**config.mk**
```make
export PLATFORM = asap7
export DESIGN_NAME = ram_2r2w_ctrl
export DESIGN_NICKNAME = d
export VERILOG_FILES = /design/src/rtl/ram_2r2w_pkg.sv /design/src/rtl/ram_2r2w_rd_chan.sv /design/src/rtl/ram_2r2w_ctrl.sv
export SDC_FILE = /design/constraint.sdc
export NUM_CORES = 1
export LEC_CHECK = 0
export ABC_AREA = 1
export BUFFER_PORTS_ARGS = -buffer_cell BUFx2_ASAP7_75t_R
export CAP_MARGIN = 5
export CORE_AREA = 0.5 0.5 14.8 15
export CORNER = WC
export DETAILED_ROUTE_END_ITERATION = 8
export DIE_AREA = 0 0 15.3 15.5
export PLACE_DENSITY = 0.67
export SYNTH_ARGS = -nofsm -noshare
export SYNTH_HDL_FRONTEND = slang
export SYNTH_SLANG_ARGS = --single-unit
```
**constraint.sdc**
```tcl
# times in ps, capacitances in fF
create_clock -name clock -period 460 [get_ports clock]
set_input_delay 23 -clock clock [delete_from_list [all_inputs] [get_ports clock]]
set_output_delay 23 -clock clock [all_outputs]
set_load 1 [all_outputs]
```
**src/rtl/ram_2r2w_pkg.sv**
```systemverilog
// Shared types and default constants for the dual-read / dual-write RAM controller.
package ram_2r2w_pkg;

    localparam int DEF_DATA_SIZE      = 16;
    localparam int DEF_RAM_DEPTH_LOG2 = 5;
    localparam logic [7:0] COLL_CNT_MAX = 8'hFF;

    typedef enum logic [1:0] {
        RD_IDLE  = 2'd0,
        RD_ISSUE = 2'd1,
        RD_RESP  = 2'd2
    } rd_state_t;

endpackage

```
**src/rtl/ram_2r2w_rd_chan.sv**
```systemverilog
// One read channel: request capture, RAM read issue and response hold.
// Build option RAM_2R2W_BYPASS_EN forwards same-cycle write data instead of stalling.
//
//   state    | meaning
//   RD_IDLE  | no read outstanding, ready for a request
//   RD_ISSUE | request registered, RAM read enable driven when no write hazard
//   RD_RESP  | response valid, data held until rsp handshake
module ram_2r2w_rd_chan
    import ram_2r2w_pkg::*;
#(
    parameter int DATA_SIZE      = DEF_DATA_SIZE,
    parameter int RAM_DEPTH_LOG2 = DEF_RAM_DEPTH_LOG2
) (
    input  logic                      clock,
    input  logic                      reset_n,
    input  logic                      rd_valid,
    output logic                      rd_ready,
    input  logic [RAM_DEPTH_LOG2-1:0] rd_addr,
    output logic                      rsp_valid,
    input  logic                      rsp_ready,
    output logic [DATA_SIZE-1:0]      rsp_data,
    output logic                      data_rden,
    output logic [RAM_DEPTH_LOG2-1:0] addr_rd,
    input  logic [DATA_SIZE-1:0]      data_out,
    input  logic                      wr_en1,
    input  logic [RAM_DEPTH_LOG2-1:0] wr_addr1,
    input  logic [DATA_SIZE-1:0]      wr_data1,
    input  logic                      wr_en2,
    input  logic [RAM_DEPTH_LOG2-1:0] wr_addr2,
    input  logic [DATA_SIZE-1:0]      wr_data2
);

    rd_state_t                 state_q, state_d;
    logic [RAM_DEPTH_LOG2-1:0] addr_q, addr_d;
    logic [RAM_DEPTH_LOG2-1:0] addr_hold_q, addr_hold_d;
    logic                      rsp_valid_q, rsp_valid_d;
    logic [DATA_SIZE-1:0]      rsp_data_q, rsp_data_d;

    logic                 hit1, hit2, stall, issue, accept;
    logic [DATA_SIZE-1:0] rd_word;

    assign hit1 = wr_en1 && (wr_addr1 == addr_q);
    assign hit2 = wr_en2 && (wr_addr2 == addr_q);

`ifdef RAM_2R2W_BYPASS_EN
    // Channel 2 has priority since it is the write that lands in the RAM.
    assign stall   = 1'b0;
    assign rd_word = hit2 ? wr_data2 : (hit1 ? wr_data1 : data_out);
`else
    logic unused_wr_data;
    assign unused_wr_data = ^{wr_data1, wr_data2};
    assign stall   = hit1 || hit2;
    assign rd_word = data_out;
`endif

    assign issue    = (state_q == RD_ISSUE) && !stall;
    assign rd_ready = reset_n && ((state_q == RD_IDLE) || ((state_q == RD_RESP) && rsp_ready));
    assign accept   = rd_valid && rd_ready;

    always_comb begin
        state_d     = state_q;
        addr_d      = addr_q;
        addr_hold_d = addr_hold_q;
        rsp_valid_d = rsp_valid_q;
        rsp_data_d  = rsp_data_q;
        case (state_q)
            RD_IDLE: begin
                if (accept) begin
                    addr_d  = rd_addr;
                    state_d = RD_ISSUE;
                end
            end
            RD_ISSUE: begin
                if (!stall) begin
                    rsp_data_d  = rd_word;
                    rsp_valid_d = 1'b1;
                    addr_hold_d = addr_q;
                    state_d     = RD_RESP;
                end
            end
            RD_RESP: begin
                if (rsp_ready) begin
                    rsp_valid_d = 1'b0;
                    if (accept) begin
                        addr_d  = rd_addr;
                        state_d = RD_ISSUE;
                    end else begin
                        state_d = RD_IDLE;
                    end
                end
            end
            default: state_d = RD_IDLE;
        endcase
    end

    always_ff @(posedge clock or negedge reset_n) begin
        if (!reset_n) begin
            state_q     <= RD_IDLE;
            addr_q      <= '0;
            addr_hold_q <= '0;
            rsp_valid_q <= 1'b0;
            rsp_data_q  <= '0;
        end else begin
            state_q     <= state_d;
            addr_q      <= addr_d;
            addr_hold_q <= addr_hold_d;
            rsp_valid_q <= rsp_valid_d;
            rsp_data_q  <= rsp_data_d;
        end
    end

    assign data_rden = issue;
    assign addr_rd   = issue ? addr_q : addr_hold_q;
    assign rsp_valid = rsp_valid_q;
    assign rsp_data  = rsp_data_q;

endmodule

```
**src/rtl/ram_2r2w_ctrl.sv**
```systemverilog
// Controller for a 2-read/2-write RAM with async-read, sync-write timing.
// Build option RAM_2R2W_BYPASS_EN enables write-to-read forwarding in the read channels.
module ram_2r2w_ctrl
    import ram_2r2w_pkg::*;
#(
    parameter int DATA_SIZE      = DEF_DATA_SIZE,
    parameter int RAM_DEPTH_LOG2 = DEF_RAM_DEPTH_LOG2
) (
    input  logic                      clock,
    input  logic                      reset_n,
    input  logic                      rd_valid_1,
    output logic                      rd_ready_1,
    input  logic [RAM_DEPTH_LOG2-1:0] rd_addr_1,
    input  logic                      rd_valid_2,
    output logic                      rd_ready_2,
    input  logic [RAM_DEPTH_LOG2-1:0] rd_addr_2,
    output logic                      rsp_valid_1,
    input  logic                      rsp_ready_1,
    output logic [DATA_SIZE-1:0]      rsp_data_1,
    output logic                      rsp_valid_2,
    input  logic                      rsp_ready_2,
    output logic [DATA_SIZE-1:0]      rsp_data_2,
    input  logic                      wr_valid_1,
    output logic                      wr_ready_1,
    input  logic [RAM_DEPTH_LOG2-1:0] wr_addr_1,
    input  logic [DATA_SIZE-1:0]      wr_data_1,
    input  logic                      wr_valid_2,
    output logic                      wr_ready_2,
    input  logic [RAM_DEPTH_LOG2-1:0] wr_addr_2,
    input  logic [DATA_SIZE-1:0]      wr_data_2,
    output logic                      data_rden1,
    output logic                      data_rden2,
    output logic                      data_wren1,
    output logic                      data_wren2,
    output logic [RAM_DEPTH_LOG2-1:0] addr_in1rd,
    output logic [RAM_DEPTH_LOG2-1:0] addr_in2rd,
    output logic [RAM_DEPTH_LOG2-1:0] addr_in1wr,
    output logic [RAM_DEPTH_LOG2-1:0] addr_in2wr,
    output logic [DATA_SIZE-1:0]      data_in1,
    output logic [DATA_SIZE-1:0]      data_in2,
    input  logic [DATA_SIZE-1:0]      data_out1,
    input  logic [DATA_SIZE-1:0]      data_out2,
    output logic [7:0]                collision_cnt
);

    logic                      wr_vld1_q, wr_vld1_d, wr_vld2_q, wr_vld2_d;
    logic [RAM_DEPTH_LOG2-1:0] wr_addr1_q, wr_addr1_d, wr_addr2_q, wr_addr2_d;
    logic [DATA_SIZE-1:0]      wr_data1_q, wr_data1_d, wr_data2_q, wr_data2_d;
    logic [7:0]                coll_cnt_q, coll_cnt_d;
    logic                      same_addr;

    assign same_addr = wr_vld1_q && wr_vld2_q && (wr_addr1_q == wr_addr2_q);

    // Address/data registers only load on accept so the RAM pins hold their last values.
    always_comb begin
        wr_vld1_d  = wr_valid_1;
        wr_vld2_d  = wr_valid_2;
        wr_addr1_d = wr_addr1_q;
        wr_data1_d = wr_data1_q;
        wr_addr2_d = wr_addr2_q;
        wr_data2_d = wr_data2_q;
        coll_cnt_d = coll_cnt_q;
        if (wr_valid_1) begin
            wr_addr1_d = wr_addr_1;
            wr_data1_d = wr_data_1;
        end
        if (wr_valid_2) begin
            wr_addr2_d = wr_addr_2;
            wr_data2_d = wr_data_2;
        end
        if (same_addr && (coll_cnt_q != COLL_CNT_MAX)) begin
            coll_cnt_d = coll_cnt_q + 8'd1;
        end
    end

    always_ff @(posedge clock or negedge reset_n) begin
        if (!reset_n) begin
            wr_vld1_q  <= 1'b0;
            wr_vld2_q  <= 1'b0;
            wr_addr1_q <= '0;
            wr_data1_q <= '0;
            wr_addr2_q <= '0;
            wr_data2_q <= '0;
            coll_cnt_q <= '0;
        end else begin
            wr_vld1_q  <= wr_vld1_d;
            wr_vld2_q  <= wr_vld2_d;
            wr_addr1_q <= wr_addr1_d;
            wr_data1_q <= wr_data1_d;
            wr_addr2_q <= wr_addr2_d;
            wr_data2_q <= wr_data2_d;
            coll_cnt_q <= coll_cnt_d;
        end
    end

    assign wr_ready_1    = 1'b1;
    assign wr_ready_2    = 1'b1;
    assign data_wren1    = wr_vld1_q && !same_addr;
    assign data_wren2    = wr_vld2_q;
    assign addr_in1wr    = wr_addr1_q;
    assign addr_in2wr    = wr_addr2_q;
    assign data_in1      = wr_data1_q;
    assign data_in2      = wr_data2_q;
    assign collision_cnt = coll_cnt_q;

    ram_2r2w_rd_chan #(
        .DATA_SIZE      (DATA_SIZE),
        .RAM_DEPTH_LOG2 (RAM_DEPTH_LOG2)
    ) u_rd_chan_1 (
        .clock     (clock),
        .reset_n   (reset_n),
        .rd_valid  (rd_valid_1),
        .rd_ready  (rd_ready_1),
        .rd_addr   (rd_addr_1),
        .rsp_valid (rsp_valid_1),
        .rsp_ready (rsp_ready_1),
        .rsp_data  (rsp_data_1),
        .data_rden (data_rden1),
        .addr_rd   (addr_in1rd),
        .data_out  (data_out1),
        .wr_en1    (wr_vld1_q),
        .wr_addr1  (wr_addr1_q),
        .wr_data1  (wr_data1_q),
        .wr_en2    (wr_vld2_q),
        .wr_addr2  (wr_addr2_q),
        .wr_data2  (wr_data2_q)
    );

    ram_2r2w_rd_chan #(
        .DATA_SIZE      (DATA_SIZE),
        .RAM_DEPTH_LOG2 (RAM_DEPTH_LOG2)
    ) u_rd_chan_2 (
        .clock     (clock),
        .reset_n   (reset_n),
        .rd_valid  (rd_valid_2),
        .rd_ready  (rd_ready_2),
        .rd_addr   (rd_addr_2),
        .rsp_valid (rsp_valid_2),
        .rsp_ready (rsp_ready_2),
        .rsp_data  (rsp_data_2),
        .data_rden (data_rden2),
        .addr_rd   (addr_in2rd),
        .data_out  (data_out2),
        .wr_en1    (wr_vld1_q),
        .wr_addr1  (wr_addr1_q),
        .wr_data1  (wr_data1_q),
        .wr_en2    (wr_vld2_q),
        .wr_addr2  (wr_addr2_q),
        .wr_data2  (wr_data2_q)
    );

endmodule

```
**asap7_excerpts/config.mk**
```make
# From asap7/config.mk (excerpt)
# The design's config.mk overrides what is set with ?=.
export DONT_USE_CELLS          = *x1p*_ASAP7* *xp*_ASAP7*
export DONT_USE_CELLS          += SDF* ICG*
export MIN_ROUTING_LAYER       ?= M2
export MIN_CLK_ROUTING_LAYER   ?= M4
export MAX_ROUTING_LAYER       ?= M7
```
**asap7_excerpts/tech.lef**
```lef
# From asap7/lef/asap7_tech_1x_201209.lef (excerpt)
LAYER M1
  TYPE ROUTING ;
  DIRECTION VERTICAL ;
  PITCH 0.036 ;
  WIDTH 0.018 ;
END M1
LAYER M2
  TYPE ROUTING ;
  DIRECTION HORIZONTAL ;
  WIDTH 0.018 ;
  PITCH 0.045 0.036 ;
END M2
LAYER M3
  TYPE ROUTING ;
  DIRECTION VERTICAL ;
  PITCH 0.036 ;
  WIDTH 0.018 ;
END M3
LAYER M4
  TYPE ROUTING ;
  DIRECTION HORIZONTAL ;
  PITCH 0.048 ;
  WIDTH 0.024 ;
END M4
LAYER M5
  TYPE ROUTING ;
  DIRECTION VERTICAL ;
  PITCH 0.048 ;
  WIDTH 0.024 ;
END M5
LAYER M6
  TYPE ROUTING ;
  DIRECTION HORIZONTAL ;
  PITCH 0.064 ;
  WIDTH 0.032 ;
END M6
LAYER M7
  TYPE ROUTING ;
  DIRECTION VERTICAL ;
  PITCH 0.064 ;
  WIDTH 0.032 ;
  TYPE ROUTING ;
  DIRECTION VERTICAL ;
END M7
# From asap7/lef/asap7sc7p5t_28_R_1x_220121a.lef (excerpt)
SITE asap7sc7p5t
  CLASS CORE ;
  SIZE 0.054 BY 0.270 ;
END asap7sc7p5t
```
**asap7_excerpts/setRC.tcl**
```tcl
# From asap7/setRC.tcl (excerpt)
# kohm/um and fF/um, for estimates until the routed wires are extracted.
set_layer_rc -layer M2 -resistance 4.62311E-02 -capacitance 1.84542E-01
set_layer_rc -layer M3 -resistance 3.63251E-02 -capacitance 1.53955E-01
set_layer_rc -layer M4 -resistance 2.03083E-02 -capacitance 1.89434E-01
set_layer_rc -layer M5 -resistance 1.93005E-02 -capacitance 1.71593E-01
set_layer_rc -layer M6 -resistance 1.18619E-02 -capacitance 1.76146E-01
set_layer_rc -layer M7 -resistance 1.25311E-02 -capacitance 1.47030E-01
set_wire_rc -signal -resistance 3.23151E-02 -capacitance 1.73323E-01
set_wire_rc -clock -resistance 5.13971E-02 -capacitance 1.44549E-01
```
**asap7_excerpts/cells.lib**
```liberty
/* Parts of the Liberty data used for synthesis and timing (excerpt, values as in the source). It
   holds, for a selection of cell families, the type with the most instances after synthesis (run
   1). It also covers part of the worst setup path after synthesis (run 1). Some of that path's arcs
   have their delay table, with only the index points near the path's slews and loads. Of an arc's
   conditions, only those that set its delay on the path are kept. Further tables are examples, with
   their first few index points only. All files have the units and conditions of the first. Other
   cells, attributes and tables are omitted. */
/* asap7/lib/NLDM/asap7sc7p5t_INVBUF_RVT_SS_nldm_220122.lib.gz */
library (asap7sc7p5t_INVBUF_RVT_SS_nldm_211120) {
  delay_model : table_lookup;
  capacitive_load_unit (1,ff);
  leakage_power_unit : "1pW";
  time_unit : "1ps";
  voltage_unit : "1V";
  nom_temperature : 100;
  nom_voltage : 0.63;
  operating_conditions (PVT_0P63V_100C) {
    process : 1;
    temperature : 100;
    voltage : 0.63;
  }
  lu_table_template (delay_template_7x7_x1) {
    variable_1 : input_net_transition;
    variable_2 : total_output_net_capacitance;
  }
  cell (BUFx6f_ASAP7_75t_R) {
    area : 0.1458;
    pin (Y) {
      direction : output;
      function : "A";
      timing () {
        related_pin : "A";
        timing_sense : positive_unate;
        timing_type : combinational;
        cell_fall (delay_template_7x7_x1) {
          index_1 ("40, 80, 160");
          index_2 ("5.76, 11.52");
          values ( \
            "39.0962, 44.7122", \
            "49.4843, 55.4354", \
            "63.2342, 69.599" \
          );
        }
      }
    }
    pin (A) {
      direction : input;
      capacitance : 1.11924;
    }
  }
  cell (INVx1_ASAP7_75t_R) {
    area : 0.04374;
    leakage_power () {
      value : 707.158;
    }
    pin (Y) {
      direction : output;
      function : "!A";
    }
    pin (A) {
      direction : input;
      capacitance : 0.578766;
    }
  }
}
/* asap7/lib/NLDM/asap7sc7p5t_OA_RVT_SS_nldm_211120.lib.gz */
library (asap7sc7p5t_OA_RVT_SS_nldm_211120) {
  lu_table_template (delay_template_7x7_x1) {
    variable_1 : input_net_transition;
    variable_2 : total_output_net_capacitance;
  }
  power_lut_template (power_template_7x7_x1) {
    variable_1 : input_transition_time;
    variable_2 : total_output_net_capacitance;
  }
  cell (OAI21x1_ASAP7_75t_R) {
    area : 0.11664;
    leakage_power () {
      value : 1909.21;
    }
    pin (Y) {
      direction : output;
      function : "(!A1 * !A2) + (!B)";
      timing () {
        related_pin : "A2";
        timing_sense : negative_unate;
        timing_type : combinational;
        cell_rise (delay_template_7x7_x1) {
          index_1 ("10, 20, 40");
          index_2 ("1.44, 2.88");
          values ( \
            "20.9956, 30.1969", \
            "23.5581, 32.7193", \
            "28.2691, 37.8724" \
          );
        }
      }
      internal_power () {
        related_pin : "B";
        when : "(!A1 * A2)";
        rise_power (power_template_7x7_x1) {
          index_1 ("5, 10, 20");
          index_2 ("0.72, 1.44");
          values ( \
            "0.260313, 0.26357", \
            "0.255686, 0.258936", \
            "0.249446, 0.253824" \
          );
        }
      }
    }
    pin (A1) {
      direction : input;
      capacitance : 1.02824;
    }
    pin (A2) {
      direction : input;
      capacitance : 0.874367;
    }
    pin (B) {
      direction : input;
      capacitance : 1.16756;
    }
  }
}
/* asap7/lib/NLDM/asap7sc7p5t_SEQ_RVT_SS_nldm_220123.lib */
library (asap7sc7p5t_SEQ_RVT_SS_nldm_220123) {
  power_lut_template (passive_power_template_7x1) {
    variable_1 : input_transition_time;
  }
  cell (DFFASRHQNx1_ASAP7_75t_R) {
    area : 0.37908;
    leakage_power () {
      value : 4004.39;
    }
    pin (QN) {
      direction : output;
      function : "IQN";
    }
    pin (CLK) {
      direction : input;
      capacitance : 0.433982;
      internal_power () {
        when : "(!D * !RESETN * !SETN * !QN)";
        rise_power (passive_power_template_7x1) {
          index_1 ("5, 10, 20");
          values ( \
            "0.212268, 0.210696, 0.208206" \
          );
        }
      }
    }
    pin (D) {
      direction : input;
      capacitance : 0.527811;
    }
    pin (RESETN) {
      direction : input;
      capacitance : 0.704025;
    }
    pin (SETN) {
      direction : input;
      capacitance : 1.02641;
    }
    ff (IQN,IQNN) {
      clear : "!SETN";
      clocked_on : "CLK";
      next_state : "!D";
      preset : "!RESETN";
    }
  }
}
/* asap7/lib/NLDM/asap7sc7p5t_SIMPLE_RVT_SS_nldm_211120.lib.gz */
library (asap7sc7p5t_SIMPLE_RVT_SS_nldm_211120) {
  lu_table_template (delay_template_7x7_x1) {
    variable_1 : input_net_transition;
    variable_2 : total_output_net_capacitance;
  }
  cell (NAND3x2_ASAP7_75t_R) {
    area : 0.2916;
    pin (Y) {
      direction : output;
      function : "(!A) + (!B) + (!C)";
      timing () {
        related_pin : "C";
        timing_sense : negative_unate;
        timing_type : combinational;
        cell_rise (delay_template_7x7_x1) {
          index_1 ("20, 40, 80");
          index_2 ("1.44, 2.88, 5.76");
          values ( \
            "25.965, 31.021, 40.5525", \
            "33.4633, 38.3905, 48.002", \
            "45.6562, 52.0492, 63.0631" \
          );
        }
      }
    }
    pin (A) {
      direction : input;
      capacitance : 2.46724;
    }
    pin (B) {
      direction : input;
      capacitance : 2.40927;
    }
    pin (C) {
      direction : input;
      capacitance : 2.20627;
    }
  }
  cell (XOR2x2_ASAP7_75t_R) {
    area : 0.16038;
    pin (Y) {
      direction : output;
      function : "(A * !B) + (!A * B)";
      timing () {
        related_pin : "A";
        timing_sense : negative_unate;
        timing_type : combinational;
        when : "B";
        cell_rise (delay_template_7x7_x1) {
          index_1 ("20, 40, 80, 160");
          index_2 ("1.44, 2.88");
          values ( \
            "52.5122, 58.5064", \
            "58.6494, 64.6361", \
            "67.591, 73.5733", \
            "80.065, 86.0556" \
          );
        }
      }
    }
    pin (A) {
      direction : input;
      capacitance : 0.847255;
    }
    pin (B) {
      direction : input;
      capacitance : 0.901156;
    }
  }
}
```
# The excerpt's cells in the synthesized netlist (run 1)
synth_cell_usage:
  columns: ["lib_cell", "count", "area_um2"]
  rows:
  - ["INVx1", 136, 5.949]
  - ["DFFASRHQNx1", 110, 41.699]
  - ["OAI21x1", 89, 10.381]
  - ["XOR2x2", 25, 4.010]
  - ["BUFx6f", 10, 1.458]
  - ["NAND3x2", 8, 2.333]
  - ["other types (19)", 189, 18.006]
  - ["total", 567, 83.835]

# Cell delays on the worst setup path before layout (run 1)
# OpenSTA, ideal clock, no wires.
synth_path_start:
  path_type: "register to register"
  launch_clock_arrival_ps: 0.0
synth_path_arcs:
  columns: ["lib_cell", "pins", "edge_in_out", "input_transition_ps", "load_cap_fF", "cell_delay_ps", "t_out_ps"]
  rows:
  - ["DFFASRHQNx1", "CLK -> QN", "rise -> fall", 0.0, 4.61, 114.4, 114.4]
  - ["XOR2x2", "A -> Y", "fall -> rise", 76.3, 0.96, 64.8, 179.2]
  - ["NOR2x1", "B -> Y", "rise -> fall", 18.2, 2.10, 21.9, 201.1]
  - ["NAND3x2", "C -> Y", "fall -> rise", 42.3, 4.26, 43.8, 244.9]
  - ["NAND3x2", "A -> Y", "rise -> fall", 53.9, 5.73, 33.6, 278.5]
  - ["BUFx6f", "A -> Y", "fall -> fall", 42.7, 8.78, 42.8, 321.3]
  - ["OAI21x1", "A2 -> Y", "fall -> rise", 22.6, 1.53, 24.7, 346.0]
synth_path_end:
  arrival_ps: 346.0
  t_required_ps: 417.3
  setup_slack_ps: 71.3

==> results of run 1 <==
[worst max path at each step]
| stage | start | endpoint | slack [ps] | cells past startpoint |
|---|---|---|---|---|
| after global placement | u_rd_chan_2.addr_q[3] | u_rd_chan_2.rsp_data[0] | 21 | 7 |
| after detailed placement | addr_in1wr[4] | u_rd_chan_2.rsp_data[14] | 20 | 7 |
| after floorplan | addr_in1wr[0] | u_rd_chan_1.addr_hold_q[0] | 71 | 6 |
| final | addr_in1wr[0] | addr_in2rd[2] | -39 | 7 |
| after CTS | u_rd_chan_1.addr_q[0] | addr_in1rd[3] | -48 | 7 |
| after global routing | addr_in1wr[0] | addr_in2rd[2] | -60 | 7 |
[flip-flops by register name, indices dropped and copies added (netlist names)]
signal,cells
addr_in1wr,5
addr_in2wr,5
collision_cnt,8
data_in1,16
data_in2,16
data_wren2,1
u_rd_chan_1.addr_hold_q,5
u_rd_chan_1.addr_q,5
u_rd_chan_1.rsp_data,16
u_rd_chan_1.rsp_valid,1
u_rd_chan_1.state_q,2
u_rd_chan_2.addr_hold_q,5
u_rd_chan_2.addr_q,5
u_rd_chan_2.rsp_data,16
u_rd_chan_2.rsp_valid,1
u_rd_chan_2.state_q,2
wr_vld1_q,1
[cells by family after synthesis]
group / Yosys count / share of synthesized area (%)
xor gates and xnor gates: 31 / 5.98
buffers and inverters: 167 / 10.7
and+or+nand+nor: 115 / 15.1
other: 1 / 0.0522
DFF: 110 / 49.7
AOI/OAI and AO/OA: 143 / 18.4
[layout by cell type (no fill, tap or decap), types with 4 or more instances in the layout]
master and instances:
AO21x1 43, BUFx3 27, NOR2x1 68, BUFx4 9
NAND3x2 8, DFFASRHQNx1 110, AND3x1 4, NAND2x2 5
AOI21x1 10, BUFx2 491, NAND2x1 15, XOR2x2 25
NAND3x1 5, NOR2x2 6, OAI21x1 89, INVx1 134
INVx2 5, TIEHIx1 112
[through the flow]
stage | setup WS (ps) | TNS [ps] | utilization, % | total power, mW
floorplan | 71.3 | 0 | - | 0.460
global placement | 21.4 | 0 | 51.3 | 0.538
CTS | -48.5 | -474 | 60.8 | 0.689
global route | -60.0 | -617 | 63.8 | 0.733
detailed placement | 20.1 | 0 | 51.3 | 0.540
finish | -38.6 | -363 | 63.8 | 0.704
[routing by layer]
layer	track usage (%)	wire [um]	vias up
M2	19.4	632	3760
M4	3.45	156	121
M1	-	-	2813
M7	0	0	-
M5	2.89	71	0
M3	19.3	929	373
M6	0	0	0
[what timing repair did]
action,4_1_cts,5_1_grt
pin swaps,12,7
hold buffers,205,71
endpoints found under the hold margin,114,26
resized for setup,17,21
setup buffers,31,8
endpoints found under the setup margin,13,29
[layout make-up]
type | count | area (um2) | area share [%]
Sequential cell | 110 | 41.7 | 32.1
Timing Repair Buffer | 524 | 39.0 | 30.0
Multi-Input combinational cell | 289 | 33.4 | 25.7
Inverter | 139 | 6.15 | 4.73
Tie cell | 112 | 4.90 | 3.77
Tap cell | 106 | 3.09 | 2.38
Clock buffer | 12 | 1.24 | 0.953
Clock inverter | 4 | 0.569 | 0.437
[tightest hold or removal path: stages]
cell and delay, ps:
BUFx2 23, BUFx2 29, NAND2x2 42, NAND2x1 21
[report_power, final]
group	total [mW]	switching (mW)	internal [mW]
Combinational	0.310	0.152	0.157
Sequential	0.280	0.0265	0.253
Clock	0.114	0.0731	0.0406
==> results_dict.tcl, run 1 <==
set metrics [dict create \
    status "complete, but fails checks" \
    violations "setup timing" \
    finalHoldViolCount 0 \
    cts_tree "done" \
    hold_path.class "input pin to flop" \
    core_um2 204 \
    grt.total_usage_pct 9.19 \
    die_w_um 15.3 \
    finalWorstSetupSlack_ps -38.6 \
    worstHoldEndpoint "u_rd_chan_1.state_q[0]" \
    place_area_um2 105 \
    cts.sinks 110 \
    syn_avg_cell_area_um2 0.148 \
    startpoint_type "flop" \
    h-tree-depth 3 \
    crit_family "flip-flops" \
    netlist_top_cells_area "DFFASRHQNx1, OAI21x1, NOR2x1, INVx1, XOR2x2" \
    worst-setup-path-type "flop to output pin" \
    r2r_cells 8 \
    ctsLongestPathBuffers 2 \
    drt_wl_total_um 1790 \
    power_density_nw_per_um2 5410 \
    grt_start_max_net_pins 50 \
    num_rows 53 \
    crit_slowest_cell "DFFASRHQNx1" \
    diodes 0 \
    ioPinCount 194 \
    first_pass_iters 3 \
    min_period_over_period_pct 108 \
    crit_chain "XOR2x2 > NOR2x2 > NAND3x2 > NAND2x2 > OAI21x1 > OAI21x1 > BUFx3" \
    grt_pass1_vias 6763 \
    synth_cell_types 25 \
    yosysTopAreaCellShare_pct 49.7 \
    critical_path_buf_inv_count 1 \
    min_from "rd_valid_1" \
    synth_warnings 1 \
    cts-root-buf "BUFx4" \
    drc 0 \
    finalNonFillerCells 1296 \
    vias_per_cell 5.45 \
    critical_path.most_common_cell "OAI21x1" \
    clk_latency_ps 99 \
    post-dp-hpwl_um 1170 \
    whs_ps 7.86 \
    tightest_slew_ps 193 \
    synth_most_common_cell "INVx1" \
    wl_per_cell_um 1.38 \
    netlist_instances 567 \
    async_flop_share_pct 100 \
    fillers 1085 \
    ant_nets 0 \
    dp.cells 967 \
    io_buffers 191 \
    grt_overflow_total 0 \
    synth-seq-cells 110 \
    ys_top_cells_by_count "INVx1, DFFASRHQNx1, OAI21x1" \
    whs_path_depth 4 \
    peakVddDrop_mv 2.00 \
    r2r_slack_ps 15 \
    max-cap-violations 0 \
    fmax_mhz 2010 \
    vias 7067 \
    r2r-end "u_rd_chan_2.rsp_data[12]" \
    path_clk_slew_ps 49 \
    skew_ps 7.82 \
    end_kind "output pin" \
    final_cell_area_um2 130 \
    slowest_delay_ps 126 \
    relSlewSlack_pct 39.8 \
    min_period_ps 499 \
    cts_buffers 9 \
    leakagePower_nw 1260 \
    drive_gt1_share_pct 49.9 \
    initial_core_util_pct 41.1 \
    place.gp.congestion 0.554 \
    r2r-start "addr_in1wr[0]" \
    die_y_um 15.5 \
    syn_to_final_growth_pct 55.2 \
    die-area_um2 237 \
    synthFlopType "DFFASRHQNx1" \
    synth_top_area_cell "DFFASRHQNx1" \
    setup_viol 11 \
    grt_pass1_wl_um 2860 \
    nNetsFinal 1277 \
    crit_required_ps 437 \
    crit_arrival_ps 476 \
    rsz0062_at_grt "true" \
    synth_area_um2 83.8 \
    crit_path_max_fanout 7 \
    finalMaxSlewViolations 0 \
    synth-seq-area-share_pct 49.7 \
    drtIter0Drc 105 \
]
Power figures use the tool's default switching activity.
==> inputs of run 2 (changes only) <==
- GPL_TIMING_DRIVEN: default -> 0
==> results_dict.tcl, run 2 (same netlist as run 1, synthesis figures left out) <==
set metrics [dict create \
    vias_per_cell 5.37 \
    rsz0062_at_grt "true" \
    crit_slowest_cell "DFFASRHQNx1" \
    power_density_nw_per_um2 5360 \
    critical_path_buf_inv_count 1 \
    crit_required_ps 437 \
    crit_end "addr_in1rd[2]" \
    fin_util_pct 64.9 \
    critical_path.most_common_cell "OAI21x1" \
    grt_overflow_total 0 \
    crit_path_max_fanout 6 \
    peakVddDrop_mv 2.09 \
    crit_family "flip-flops" \
    r2r-end "collision_cnt[5]" \
    grt_pass1_wl_um 3000 \
    r2r-start "addr_in1wr[0]" \
    leakagePower_nw 1310 \
    first_pass_iters 4 \
    die-area_um2 237 \
    slowest_delay_ps 125 \
    cts_buffers 9 \
    drt-m2-wl_um 652 \
    mostFrequentLayoutCells "BUFx2, INVx1, TIEHIx1" \
    fmax_mhz 2000 \
    wl_m3_um 990 \
    core_um2 204 \
    drtIter0Drc 118 \
    wl_per_cell_um 1.42 \
    syn_to_final_growth_pct 58.0 \
    r2r_cells 9 \
    grt.total_usage_pct 9.69 \
    num_rows 53 \
    die_w_um 15.3 \
    finalMaxSlewViolations 0 \
    hold_path.class "input pin to async pin" \
    clkPwrFrac_pct 16.5 \
    ioPinCount 194 \
    ctsLongestPathBuffers 2 \
    relSlewSlack_pct 30.8 \
    h-tree-depth 3 \
    min_period_over_period_pct 109 \
    post-dp-hpwl_um 1210 \
    die_y_um 15.5 \
    cts_tree "done" \
    r2r_slack_ps -9 \
    max-cap-violations 0 \
    vias 7066 \
    status "complete, but fails checks" \
    path_clk_slew_ps 49 \
    startpoint_type "flop" \
    finalWorstSetupSlack_ps -39.6 \
    grt_start_max_net_pins 49 \
    drive_gt1_share_pct 50.7 \
    initial_core_util_pct 41.1 \
    m4_length_um 150 \
    nNetsFinal 1298 \
    cts-root-buf "BUFx4" \
    worst-setup-path-type "flop to output pin" \
    pwr-share-comb_pct 43.9 \
    tns_ps -419 \
    io_buffers 191 \
    layout_commonest_cell "BUFx2" \
    crit_chain "XOR2x2 > NOR2x2 > NAND3x2 > NAND2x2 > OAI21x1 > OAI21x1 > BUFx3" \
    grt_pass1_vias 6879 \
    cts.sinks 110 \
    startpoint "addr_in1wr[0]" \
    drc 0 \
    drt_wl_total_um 1870 \
    ant_nets 0 \
    diodes 0 \
    crit_arrival_ps 477 \
    switching_share_pct 36.0 \
    place.gp.congestion 0.541 \
    p_sw_mw 0.255 \
    worst-path-stages 7 \
    p_seq_share_pct 39.6 \
    tightest_slew_ps 222 \
    end_kind "output pin" \
    skew_ps 8.48 \
    finalHoldViolCount 0 \
    min_period_ps 500 \
    clk_latency_ps 99 \
    violations "setup timing" \
    setup_viol 19 \
    intPower_mw 0.453 \
]
run 2: cell types whose count changed in the layout (fill, tap and decap cells not counted), moves of 2 or more:
| cell | change |
|---|---|
| INVx2 | -2 |
| BUFx2 | +25 |
| BUFx3 | -11 |
| BUFx4f | -2 |
| BUFx6f | +6 |
| BUFx5 | -2 |
run 2: cell type report:
cell class              instances  area, um2
plain buffers                  24       2.27
clock buffers                  10       1.12
clock inverters                 5      0.714
fillers                      1070       71.6
inverters                     139       6.15
multi-input cells             290       33.5
flip-flops and latches        110       41.7
well taps                     106       3.09
tie cells                     112       4.90
repair buffers                520       38.9
run 2: timing repair:
item                                    4_1_cts  5_1_grt
endpoints found under the hold margin       155       27
hold buffers                                209       73
cloned                                        1        0
endpoints found under the setup margin       13       15
gates resized for setup                      19        3
setup buffers                                43        2
pin swaps                                    13       13
run 2: power groups by stage:
stage               Clock, mW  Combinational, mW  Sequential (mW)
finish                  0.117              0.311            0.281
detailed placement          0              0.252            0.292
CTS                     0.119              0.299            0.281
global placement            0              0.248            0.292
global route            0.125              0.330            0.284
floorplan                   0              0.173            0.287
run 2: how the worst min path moves through the flow:
stage | endpoint | slack [ps] | start
global placement | wr_vld1_q | 32 | wr_valid_1
global route | u_rd_chan_1.state_q[0] | 3 | rd_valid_1
detailed placement | wr_vld1_q | 32 | wr_valid_1
floorplan | addr_in1wr[0] | -5 | reset_n
CTS | u_rd_chan_2.rsp_data[5] | -58 | data_out2[5]
finish | data_in1[4] | 9 | reset_n
run 2: tightest hold or removal path, cell delays in order:
cell     delay [ps]
BUFx2            19
BUFx2            23
BUFx2            23
BUFx5            33
BUFx16f          34
run 2: per-layer routing:
layer	part of all wire, %	vias to the layer above	GRT usage (%)
M1	-	2853	-
M2	35	3733	20.9
M3	53	366	20.4
M4	8.0	114	2.94
M5	4.0	0	3.26
M6	0	0	0
M7	0	-	0
run 2: through the flow:
| stage | worst slack, ps | cell area [um2] | power, mW | hold WS (ps) | instances |
|---|---|---|---|---|---|
| after global routing | -65.8 | 132 | 0.739 | 3.50 | 1316 |
| after CTS | -47.0 | 127 | 0.700 | -57.9 | 1241 |
| after floorplan | 71.3 | 88.7 | 0.460 | -5.25 | 678 |
| final | -39.6 | 132 | 0.710 | 9.03 | 1316 |
| after global placement | -162 | 106 | 0.541 | 31.8 | 975 |
| after detailed placement | 11.4 | 107 | 0.544 | 31.7 | 977 |
==> inputs of run 3 (changes only) <==
- PLACE_DENSITY: 0.67 -> default
- PLACE_DENSITY_LB_ADDON: default -> 0.25
- RECOVER_POWER: default -> 25
==> results_dict.tcl, run 3 (same netlist as run 1, synthesis figures left out) <==
set metrics [dict create \
    vias 7112 \
    critical_path.most_common_cell "OAI21x1" \
    layout_commonest_cell "BUFx2" \
    worst-setup-path-type "flop to output pin" \
    nNetsFinal 1298 \
    tns_ps -301 \
    grt_pass1_vias 6753 \
    ant_nets 0 \
    crit_chain "XOR2x2 > NOR2x2 > NAND3x2 > NAND2x2 > OAI21x1 > OAI21x1 > BUFx3" \
    cts.sinks 110 \
    min_from "rsp_ready_1" \
    wl_m3_um 943 \
    fmax_mhz 2020 \
    drc 0 \
    peakVddDrop_mv 1.98 \
    pwr-share-comb_pct 44.2 \
    grt_overflow_total 0 \
    die-area_um2 237 \
    r2r-end "collision_cnt[4]" \
    m4_length_um 164 \
    crit_slowest_cell "DFFASRHQNx1" \
    syn_to_final_growth_pct 57.3 \
    min_period_over_period_pct 107 \
    slowest_delay_ps 122 \
    cts_buffers 9 \
    intPower_mw 0.453 \
    io_buffers 191 \
    ioPinCount 194 \
    power_density_nw_per_um2 5350 \
    h-tree-depth 3 \
    place.gp.congestion 0.540 \
    startpoint_type "flop" \
    p_seq_share_pct 39.8 \
    multi_input_area_um2 33.5 \
    clkPwrFrac_pct 16.0 \
    grt_pass1_wl_um 2960 \
    end_kind "output pin" \
    skew_ps 8.60 \
    initial_core_util_pct 41.1 \
    vias_per_cell 5.40 \
    diodes 0 \
    worstHoldEndpoint "u_rd_chan_1.rsp_valid" \
    ctsLongestPathBuffers 2 \
    fillers 1068 \
    max-cap-violations 0 \
    r2r-start "addr_in1wr[3]" \
    min_period_ps 494 \
    cts-root-buf "BUFx4" \
    p_sw_mw 0.252 \
    r2r_cells 8 \
    finalHoldViolCount 0 \
    drive_gt1_share_pct 50.8 \
    mostFrequentLayoutCells "BUFx2, INVx1, TIEHIx1" \
    crit_path_max_fanout 7 \
    relSlewSlack_pct 1.57 \
    setup_viol 12 \
    clk_latency_ps 98 \
    leakagePower_nw 1300 \
    crit_arrival_ps 471 \
    core_um2 204 \
    post-dp-hpwl_um 1200 \
    grt.total_usage_pct 9.53 \
    hold_path.class "input pin to flop" \
    finalMaxSlewViolations 0 \
    finalWorstSetupSlack_ps -34.4 \
    tightest_slew_ps 315 \
    regArea_um2 41.7 \
    fin_util_pct 64.6 \
    top_layer "M5" \
    first_pass_iters 3 \
    drtIter0Drc 63 \
    cts_tree "done" \
    die_y_um 15.5 \
    whs_path_depth 5 \
    violations "setup timing" \
    wl_per_cell_um 1.40 \
    status "complete, but fails checks" \
    switching_share_pct 35.7 \
    rsz0062_at_grt "true" \
    drt-m2-wl_um 656 \
    num_rows 53 \
    drt_wl_total_um 1840 \
    crit_required_ps 437 \
    r2r_slack_ps 19 \
    fin_total_pwr_mw 0.706 \
    die_w_um 15.3 \
    grt_start_max_net_pins 47 \
    path_clk_slew_ps 50 \
]
-- run 3: repair_timing --
| action | in CTS | in global routing |
|---|---|---|
| hold buffers | 207 | 75 |
| pin swaps | 13 | 9 |
| setup buffers | 32 | 11 |
| hold endpoints to repair | 160 | 28 |
| resized for setup | 18 | 9 |
| gates cloned | 0 | 1 |
| endpoints found under the setup margin | 12 | 18 |
-- run 3: worst max path at each step --
| stage | start | endpoint |
|---|---|---|
| 6_report | u_rd_chan_1.addr_q[0] | addr_in1rd[2] |
| 4_1_cts | addr_in1wr[2] | addr_in1rd[2] |
| 3_5_place_dp | addr_in2wr[0] | addr_in1rd[2] |
| 2_1_floorplan | addr_in1wr[0] | u_rd_chan_1.addr_hold_q[0] |
| 3_3_place_gp | reset_n | u_rd_chan_2.addr_q[0] |
| 5_1_grt | u_rd_chan_1.addr_q[0] | addr_in1rd[2] |
-- run 3: per-layer routing --
layer / vias up / GRT usage, %
M4: 107 / 3.11
M1: 2851 / -
M3: 377 / 19.5
M6: 0 / 0
M5: 0 / 3.11
M7: - / 0
M2: 3777 / 21.1
-- run 3: layout make-up --
type / instances / share of cell area (%)
Buffer: 26 / 1.95
Tap cell: 106 / 2.34
Clock inverter: 4 / 0.431
Timing Repair Buffer: 519 / 29.0
Sequential cell: 110 / 31.6
Multi-Input combinational cell: 289 / 25.4
Inverter: 139 / 4.68
Tie cell: 112 / 3.72
Clock buffer: 11 / 0.907
-- run 3: power by group through the flow --
stage          combinational [mW]  clock [mW]  sequential (mW)
2_1_floorplan               0.173           0            0.287
5_1_grt                     0.329       0.122            0.285
3_3_place_gp                0.249           0            0.292
6_report                    0.312       0.113            0.281
4_1_cts                     0.298       0.116            0.281
3_5_place_dp                0.252           0            0.292
-- run 3: per-stage QoR --
stage	setup WS, ps	hold slack (ps)	instance area (um2)	cells
after CTS	-48.1	-56.1	126	1229
after global placement	-162	31.8	106	975
final	-34.4	10.1	132	1316
after global routing	-61.9	4.64	132	1316
after floorplan	71.3	-5.25	88.7	678
after detailed placement	9.57	32.2	107	977
-- run 3: worst max-delay path: cells and delay by family, from the launching register on --
family	cells	cell delay, ps
flip-flops	1	122
AO/OA/AOI/OAI	2	55
AND/OR/NAND/NOR	3	93
buffers and inverters	1	33
XOR/XNOR	1	69
